File: src/rtl/logic_unit_arbiter_if.sv
// Issue/response bundle between the two requesters, the arbiter and the shared logic unit.
// slave is the arbiter's view; master is the requester/logic-unit side.
interface logic_unit_arbiter_if #(
  parameter int unsigned WIDTH = 32
);
  logic             req0;
  logic             req1;
  logic [WIDTH-1:0] a0;
  logic [WIDTH-1:0] b0;
  logic [WIDTH-1:0] a1;
  logic [WIDTH-1:0] b1;
  logic [2:0]       op0;
  logic [2:0]       op1;
  logic             stall;
  logic             gnt0;
  logic             gnt1;
  logic [WIDTH-1:0] lu_a;
  logic [WIDTH-1:0] lu_b;
  logic [2:0]       lu_op;
  logic [WIDTH-1:0] lu_out;
  logic             rsp_valid;
  logic             rsp_id;
  logic [WIDTH-1:0] rsp_data;
  logic             busy;

  modport slave (
    input  req0, req1, a0, b0, a1, b1, op0, op1, stall, lu_out,
    output gnt0, gnt1, lu_a, lu_b, lu_op, rsp_valid, rsp_id, rsp_data, busy
  );

  modport master (
    output req0, req1, a0, b0, a1, b1, op0, op1, stall, lu_out,
    input  gnt0, gnt1, lu_a, lu_b, lu_op, rsp_valid, rsp_id, rsp_data, busy
  );
endinterface

File: src/rtl/logic_unit_arbiter.sv
// Round-robin sharing of one pipelined logic unit between two requesters,
// with an id tag pipe that returns each result to its owner.
module logic_unit_arbiter #(
  parameter int unsigned WIDTH      = 32,
  parameter int unsigned LU_LATENCY = 1
) (
  input logic                  clk,
  input logic                  reset,
  logic_unit_arbiter_if.slave  bus
);

  // One extra stage covers the lu_a/lu_b/lu_op input register ahead of the unit.
  localparam int unsigned DEPTH = LU_LATENCY + 1;

  logic             prio;
  logic             g0;
  logic             g1;
  logic             accept;
  logic [WIDTH-1:0] a_sel;
  logic [WIDTH-1:0] b_sel;
  logic [2:0]       op_sel;
  logic [DEPTH-1:0] tag_vld;
  logic [DEPTH-1:0] tag_id;
  logic [DEPTH-1:0] tag_vld_d;
  logic [DEPTH-1:0] tag_id_d;

  // Grant: a lone requester wins; on contention prio wins. Nothing during stall or reset.
  always_comb begin
    g0 = 1'b0;
    g1 = 1'b0;
    if (!reset && !bus.stall) begin
      if (bus.req0 && (!bus.req1 || !prio)) g0 = 1'b1;
      else if (bus.req1)                   g1 = 1'b1;
    end
  end

  assign accept   = g0 | g1;
  assign bus.gnt0 = g0;
  assign bus.gnt1 = g1;

  assign a_sel  = g1 ? bus.a1  : bus.a0;
  assign b_sel  = g1 ? bus.b1  : bus.b0;
  assign op_sel = g1 ? bus.op1 : bus.op0;

  assign tag_vld_d = {tag_vld[DEPTH-2:0], accept};
  assign tag_id_d  = {tag_id[DEPTH-2:0], g1};

  always_ff @(posedge clk or posedge reset) begin
    if (reset) begin
      prio          <= 1'b0;
      bus.lu_a      <= '0;
      bus.lu_b      <= '0;
      bus.lu_op     <= 3'b000;
      tag_vld       <= '0;
      tag_id        <= '0;
      bus.rsp_valid <= 1'b0;
      bus.rsp_id    <= 1'b0;
      bus.rsp_data  <= '0;
      bus.busy      <= 1'b0;
    end else begin
      if (accept) begin
        prio      <= ~g1;
        bus.lu_a  <= a_sel;
        bus.lu_b  <= b_sel;
        bus.lu_op <= op_sel;
      end
      tag_vld       <= tag_vld_d;
      tag_id        <= tag_id_d;
      bus.busy      <= |tag_vld_d;
      bus.rsp_valid <= tag_vld[DEPTH-1];
      if (tag_vld[DEPTH-1]) begin
        bus.rsp_data <= bus.lu_out;
        bus.rsp_id   <= tag_id[DEPTH-1];
      end
    end
  end

endmodule

File: src/flat_wrapper.sv
// flat-port wrapper written by rule: the top's interface ports become plain ports
module logic_unit_arbiter_flat 
#(
  parameter int unsigned WIDTH      = 32,
  parameter int unsigned LU_LATENCY = 1
)
  (clk, reset, bus_req0, bus_req1, bus_a0, bus_b0, bus_a1, bus_b1, bus_op0, bus_op1, bus_stall, bus_lu_out, bus_gnt0, bus_gnt1, bus_lu_a, bus_lu_b, bus_lu_op, bus_rsp_valid, bus_rsp_id, bus_rsp_data, bus_busy);
  logic_unit_arbiter_if #(.WIDTH(WIDTH)) bus_i ();
  input logic clk;
  input logic reset;
  input wire logic [$bits(bus_i.req0)-1:0] bus_req0;
  input wire logic [$bits(bus_i.req1)-1:0] bus_req1;
  input wire logic [$bits(bus_i.a0)-1:0] bus_a0;
  input wire logic [$bits(bus_i.b0)-1:0] bus_b0;
  input wire logic [$bits(bus_i.a1)-1:0] bus_a1;
  input wire logic [$bits(bus_i.b1)-1:0] bus_b1;
  input wire logic [$bits(bus_i.op0)-1:0] bus_op0;
  input wire logic [$bits(bus_i.op1)-1:0] bus_op1;
  input wire logic [$bits(bus_i.stall)-1:0] bus_stall;
  input wire logic [$bits(bus_i.lu_out)-1:0] bus_lu_out;
  output wire logic [$bits(bus_i.gnt0)-1:0] bus_gnt0;
  output wire logic [$bits(bus_i.gnt1)-1:0] bus_gnt1;
  output wire logic [$bits(bus_i.lu_a)-1:0] bus_lu_a;
  output wire logic [$bits(bus_i.lu_b)-1:0] bus_lu_b;
  output wire logic [$bits(bus_i.lu_op)-1:0] bus_lu_op;
  output wire logic [$bits(bus_i.rsp_valid)-1:0] bus_rsp_valid;
  output wire logic [$bits(bus_i.rsp_id)-1:0] bus_rsp_id;
  output wire logic [$bits(bus_i.rsp_data)-1:0] bus_rsp_data;
  output wire logic [$bits(bus_i.busy)-1:0] bus_busy;
  assign bus_i.req0 = bus_req0;
  assign bus_i.req1 = bus_req1;
  assign bus_i.a0 = bus_a0;
  assign bus_i.b0 = bus_b0;
  assign bus_i.a1 = bus_a1;
  assign bus_i.b1 = bus_b1;
  assign bus_i.op0 = bus_op0;
  assign bus_i.op1 = bus_op1;
  assign bus_i.stall = bus_stall;
  assign bus_i.lu_out = bus_lu_out;
  assign bus_gnt0 = bus_i.gnt0;
  assign bus_gnt1 = bus_i.gnt1;
  assign bus_lu_a = bus_i.lu_a;
  assign bus_lu_b = bus_i.lu_b;
  assign bus_lu_op = bus_i.lu_op;
  assign bus_rsp_valid = bus_i.rsp_valid;
  assign bus_rsp_id = bus_i.rsp_id;
  assign bus_rsp_data = bus_i.rsp_data;
  assign bus_busy = bus_i.busy;
  logic_unit_arbiter #(.WIDTH(WIDTH), .LU_LATENCY(LU_LATENCY)) u_core (.clk(clk), .reset(reset), .bus(bus_i));
endmodule
File: config.mk
export PLATFORM = ihp-sg13g2
export DESIGN_NAME = logic_unit_arbiter_flat
export DESIGN_NICKNAME = d
export VERILOG_FILES = /design/src/rtl/logic_unit_arbiter_if.sv /design/src/rtl/logic_unit_arbiter.sv /design/src/flat_wrapper.sv
export SDC_FILE = /design/constraint.sdc
export NUM_CORES = 1
export LEC_CHECK = 0
export ABC_AREA = 0
export BUFFER_PORTS_ARGS = -buffer_cell sg13g2_buf_2
export CORE_AREA = 17 17 175 178
export DETAILED_ROUTE_END_ITERATION = 16
export DIE_AREA = 0 0 192 195
export PLACE_DENSITY = 0.71
export REMOVE_ABC_BUFFERS = 1
export SLEW_MARGIN = 20
export SYNTH_ARGS = -nofsm -noshare
export SYNTH_HDL_FRONTEND = slang
export SYNTH_SLANG_ARGS = --single-unit
export TNS_END_PERCENT = 1
File: constraint.sdc
create_clock -name clk -period 4.9 [get_ports clk]
set_input_delay 0.98 -clock clk [delete_from_list [all_inputs] [get_ports clk]]
set_output_delay 0.98 -clock clk [all_outputs]
set_load 0.03 [all_outputs]
==> results of run 1 <==
power groups by stage:
stage / logic [W] / registers [W] / clock network (W)
after floorplan: 0.000191 / 0.00160 / 0
after global placement: 0.000599 / 0.00144 / 0
after detailed placement: 0.000606 / 0.00145 / 0
after CTS: 0.000608 / 0.00144 / 0.000751
after global routing: 0.000642 / 0.00145 / 0.000783
final: 0.000605 / 0.00144 / 0.000738
state kept, by name, summed over array words and instances (netlist names):
register	cells
u_core.bus.lu_a	32
u_core.prio	1
u_core.bus.rsp_data	32
u_core.bus.rsp_valid	1
u_core.tag_vld	2
u_core.bus.rsp_id	1
u_core.bus.lu_op	3
u_core.bus.busy	1
u_core.tag_id	2
u_core.bus.lu_b	32
worst max-delay path, delay by kind of cell:
| kind | cells | cell delay [ns] |
|---|---|---|
| buf+inv | 3 | 0.40 |
| simple gates | 2 | 0.30 |
logic make-up after synthesis:
group / Yosys count / synth area share, %
DFF: 107 / 53.4
and+or+nand+nor: 144 / 13.5
muxes: 100 / 18.6
buffers and inverters: 45 / 6.98
AOI/OAI and AO/OA: 68 / 7.49
stage by stage:
stage | worst slack (ns) | instances | hold slack (ns)
finish | 2.24 | 788 | 0.202
global route | 2.15 | 788 | 0.202
CTS | 2.23 | 788 | 0.200
detailed placement | 2.23 | 766 | 0.196
global placement | 2.27 | 766 | 0.193
floorplan | 1.87 | 420 | 0.184
layout by cell type (no fill, tap or decap):
cell type	instances
dfrbpq_1	107
a21oi_1	1
buf_1	72
nor3_1	1
a22oi_1	67
nor2b_2	1
mux2_2	9
buf_8	1
nor2b_1	134
or2_2	1
inv_1	6
nor2_1	1
nand2b_2	1
and3_1	2
nand2_2	1
nor2_2	2
mux2_1	91
buf_2	274
buf_16	16
layout make-up:
class | instances | area share, %
clock inverter | 5 | 0.210
sequential | 107 | 40.5
clock buffer | 17 | 5.80
multi-input combinational | 312 | 30.1
inverter | 1 | 0.0421
timing repair buffer | 346 | 23.3
worst max-delay path by stage:
stage | from | end | slack [ns]
detailed placement | bus_req0 | bus_gnt1 | 2.23
finish | bus_req0 | bus_gnt1 | 2.24
CTS | bus_req0 | bus_gnt1 | 2.23
floorplan | reset | u_core.bus.busy | 1.87
global placement | bus_req0 | bus_gnt1 | 2.27
global route | bus_req0 | bus_gnt1 | 2.15
layer usage:
layer,global-route usage (%),vias up,share of wire (%)
Metal3,14.1,63,47
Metal5,0,-,0
Metal4,0,0,1.6
Metal1,-,2347,-
Metal2,20.0,2065,51
==> metrics, run 1 <==
Tcrit/Tclk final 54.3%; cell taking the most area after synthesis dfrbpq_1; max-fanout violation count 1; Root Buffer buf_8; setup_tns 0 ns; Slew headroom 90.7%; logic gate share of total power 21.8%; Well Taps 0; post-CTS setup buffers 0; wirelength, routed 24.4 mm; violated checks max-fanout violations; CTS clk-pin slew, worst paths 0.03 ns; Detail Route Metal3 WL 11.5 mm; dpl cell area 12200 um^2; Synth top area share 53.4%; worst-path maximum fanout 8; FF-to-FF setup slack 3.48 ns; mapped cell area 9820 um^2; max cap viols 0; nets@finish 956; Worst-Skew Late Latency 0.29 ns; Initial Util 39.3%; fin area 12900 um^2; Die ar. 37400 um^2; DIE WIDTH 192 um; CTS tree built; post-DP HPWL 20.6 mm; Worst path slowest cell buf_1; Clock Path Buffers 2; RSZ-0062 raised after global routing no; Hold Path End u_core.tag_id[1]; min Tclk post-route 2.66 ns; hold_buf cts 0; Cells after Synth 464; critical path, cell by cell buf_2 -> buf_1 -> nand2b_2 -> and3_1 -> buf_2; Residual DRC 0; WL per Instance 31.0 um; number of global-route vias before repair 4786; die height 195 um; area of the multi-input gates 3900 um^2; Metal2 Routed Length 12.6 mm; sequential cell area 5240 um^2; Primary FF master, synth dfrbpq_1; CP startpoint kind input pin; r2r startpoint u_core.prio; Yosys warnings 1; hold path depth 0; initial antenna violation count 0; DRT antenna net count 0; site row count 42; CTS sink cnt 107; Final Skew 0.00286 ns; ANT cells 0; total global routing overflow 0; clock power share 26.5%; Post-CTS Resized 0; initial detailed-routing violation count 187; Overall Power 0.00278 W; status complete, but fails checks; GR Util All Layers 8.38%; vias per cell 5.68; fill count 1385; Synth Register Bits 107; synth top area cells dfrbpq_1 (53%), mux2_1 (17%), nor2b_1 (12%), a22oi_1 (7.4%), buf_8 (3.1%); Top Ports 275; fin util 51.7%; reg2reg path depth 7; Min-Delay Path Class register to register; Synth cell types 20; total number of vias 4475; P per Cell Area 215 nW/um^2; final setup violation count 0; most frequent cell after synthesis nor2b_1; Pre-Repair DR Iteration Count 4; placer congestion estimate 0.584; CP Capture Type output pin; largest net degree at the start of global routing 17; FMAX 0.376 GHz; CP dominant cell by count buf_2; hold path start u_core.tag_id[0]; P_leak 852 nW; syn avg cell area 21.2 um^2; critical path class input pin to output pin; VDD IR max 1.43 mV; Tightest Pin Transition 0.234 ns; share of post-route cells with drive strength above 1 38.8%; arrival time at the worst endpoint 1.68 ns; wire length on Metal4 380 um; Reg-to-Reg End u_core.bus.lu_a[24]; max-slew violations 0; PortBufs 274; Post-synth top cells nor2b_1 (134), dfrbpq_1 (107), mux2_1 (91), a22oi_1 (67), buf_2 (20); total CTS buffers 17; Fin. Hold Viols 0; P_sw 0.000645 W; register area share after synthesis 53.4%; WP data required 3.92 ns; area grow syn2layout 31.6%; Switching Share 23.2%; Int Power 0.00213 W; CTS HTree Levels 4; sequential share of power 51.7%; core area 25000 um^2; CP peak stage delay 0.19 ns; global-route wire length before repair 35.6 mm
Note: power is estimated with default switching activity, not from simulation.
==> run 2, diff against run 1 <==
PLACE_DENSITY = 0.74   (was 0.71)
clock period = 2.14 ns   (was 4.9 ns; I/O delays follow)
==> run 2 against run 1 <==
  * The flow still finishes with violations (max-fanout violations)
  * Power grew 130%
  * Global-route usage decreased by 0.073 points
  * Largest power group unchanged
  * Via count down 1.9%
  * Clock skew rose by 0.0014 ns
  * Clock-buffer cell count unchanged
  * Non-clock buffer count up 10
  * Wire length shrank 2.1%
  * First-iteration DRC count down 18%
  * Sequential cell count is the same
  * Largest cell class unchanged
  * Sequential power increased by 130%
  * Design area grew 0.60%
  * Worst setup slack got worse by 1.6 ns
==> metrics, run 2 (same netlist as run 1, synthesis figures left out) <==
status complete, but fails checks (unchanged); violated checks max-fanout violations (unchanged); post-CTS setup buffers 0 (unchanged); P_sw 0.00146 W (was 0.000645 W); Initial Util 39.3% (unchanged); CTS HTree Levels 4 (unchanged); Slew headroom 90.8% (was 90.7%); clock power share 26.6% (was 26.5%); initial antenna violation count 0 (unchanged); Clock Path Buffers 2 (unchanged); global-route wire length before repair 35.4 mm (was 35.6 mm); Min-Delay Path Class register to register (unchanged); sequential share of power 51.8% (was 51.7%); critical path class input pin to output pin (unchanged); DRT antenna net count 0 (unchanged); core area 25000 um^2 (unchanged); P_leak 852 nW (about the same); DIE WIDTH 192 um (unchanged); min Tclk post-route 1.47 ns; max-slew violations 0 (unchanged); site row count 42 (unchanged); placer congestion estimate 0.575 (was 0.584); PortBufs 274 (unchanged); CTS tree built (unchanged); Post-CTS Resized 0 (unchanged); arrival time at the worst endpoint 1.04 ns (was 1.68 ns); fin util 52.0% (was 51.7%); Root Buffer buf_8 (unchanged); logic gate share of total power 21.7% (was 21.8%); setup_tns 0 ns (unchanged); Worst path slowest cell buf_1 (unchanged); hold_buf cts 0 (unchanged); Post-Layout Cell Count 798 (was 788); Pre-Repair DR Iteration Count 4 (unchanged); Tcrit/Tclk final 68.5%; Tightest Pin Transition 0.230 ns (was 0.234 ns); share of post-route cells with drive strength above 1 38.7% (was 38.8%); largest net degree at the start of global routing 17 (unchanged); CTS clk-pin slew, worst paths 0.03 ns (about the same); commonest non-fill, non-tap cell in the layout buf_2 (unchanged); number of global-route vias before repair 4921 (was 4786); CP startpoint kind input pin (unchanged); Residual DRC 0 (unchanged); wirelength, routed 23.9 mm (was 24.4 mm); VDD IR max 7.21 mV (was 1.43 mV); Switching Share 23.0% (was 23.2%); Well Taps 0 (unchanged); initial detailed-routing violation count 154 (was 187); Top Ports 275 (unchanged); WP data required 1.71 ns (was 3.92 ns); Fin. Hold Viols 0 (unchanged); final setup violation count 0 (unchanged); Place WS 0.546 ns (was 2.23 ns); CP dominant cell by count buf_2 (unchanged); FMAX 0.682 GHz; FF-to-FF setup slack 0.89 ns (was 3.48 ns); Final Skew 0.00423 ns (was 0.00286 ns); most frequent cells in the layout buf_2 (277), nor2b_1 (134), dfrbpq_1 (107), mux2_1 (91), buf_1 (79) (was buf_2 (274), nor2b_1 (134), dfrbpq_1 (107), mux2_1 (91), buf_1 (72)); worst-path maximum fanout 8 (unchanged); top flop regs u_core.bus.lu_a (32), u_core.bus.lu_b (32), u_core.bus.rsp_data (32) (unchanged); Int Power 0.00489 W (was 0.00213 W); area grow syn2layout 32.4% (was 31.6%); nets@finish 966 (was 956); max-fanout violation count 1 (unchanged); total number of vias 4392 (was 4475); RSZ-0062 raised after global routing no (unchanged); Die ar. 37400 um^2 (unchanged); CP Capture Type output pin (unchanged); P per Cell Area 489 nW/um^2 (was 215 nW/um^2); GR Util All Layers 8.30% (was 8.38%); CTS sink cnt 107 (unchanged); total CTS buffers 17 (unchanged); PnR worst setup slack 0.673 ns (was 2.24 ns); total global routing overflow 0 (unchanged); Fin Hold WS 0.194 ns (was 0.202 ns); die height 195 um (unchanged); critical path, cell by cell buf_2 -> buf_1 -> and3_1 -> buf_2 (was buf_2 -> buf_1 -> nand2b_2 -> and3_1 -> buf_2); max cap viols 0 (unchanged); Inst Count DP 776 (was 766); WL per Instance 30.0 um (was 31.0 um); vias per cell 5.50 (was 5.68); ANT cells 0 (unchanged); post-DP HPWL 19.9 mm (was 20.6 mm); Worst-Skew Late Latency 0.29 ns (about the same); CP peak stage delay 0.19 ns (about the same)
-- run 2: area by class of cell --
cell class,instances,area [um^2]
Timing Repair Buffer,356,3090
Multi-Input combinational cell,312,3900
Fill cell,1360,12000
Inverter,1,5.44
Clock inverter,5,27.2
Sequential cell,107,5240
Clock buffer,17,749
-- run 2: path summary, 6_finish.rpt --
check / startpoint / to / depth (start not counted)
worst max register to register: u_core.prio / u_core.bus.lu_a[26] / 6
max in group asynchronous: reset / u_core.bus.lu_b[15] / 4
worst min-delay path: u_core.tag_id[0] / u_core.tag_id[1] / 0
worst max-delay path: bus_req1 / bus_gnt1 / 4
worst min register to register: u_core.tag_id[0] / u_core.tag_id[1] / 0
min in group asynchronous: reset / u_core.prio / 2
-- run 2: per-stage QoR --
step | instance area (um^2) | power, W
2_1_floorplan | 9140 | 0.00410
3_3_place_gp | 12200 | 0.00468
3_5_place_dp | 12200 | 0.00469
4_1_cts | 13000 | 0.00641
5_1_grt | 13000 | 0.00659
6_report | 13000 | 0.00636
-- run 2: power by group through the flow --
| stage | logic [W] | registers [W] | clock network, W |
|---|---|---|---|
| global route | 0.00146 | 0.00332 | 0.00181 |
| finish | 0.00138 | 0.00329 | 0.00169 |
| floorplan | 0.000437 | 0.00367 | 0 |
| CTS | 0.00139 | 0.00329 | 0.00173 |
| detailed placement | 0.00138 | 0.00331 | 0 |
| global placement | 0.00138 | 0.00330 | 0 |
-- run 2: routing by layer --
metal	vias up	wire length [um]	GRT usage (%)
Metal1	2376	-	-
Metal5	-	0	0
Metal3	52	12100	15.2
Metal2	1964	11600	18.2
Metal4	0	232	0
-- run 2: worst max-delay path: cells and delay by family --
kind                   cells  cell delay, ns
buffers and inverters      3            0.45
and+or+nand+nor            1            0.17
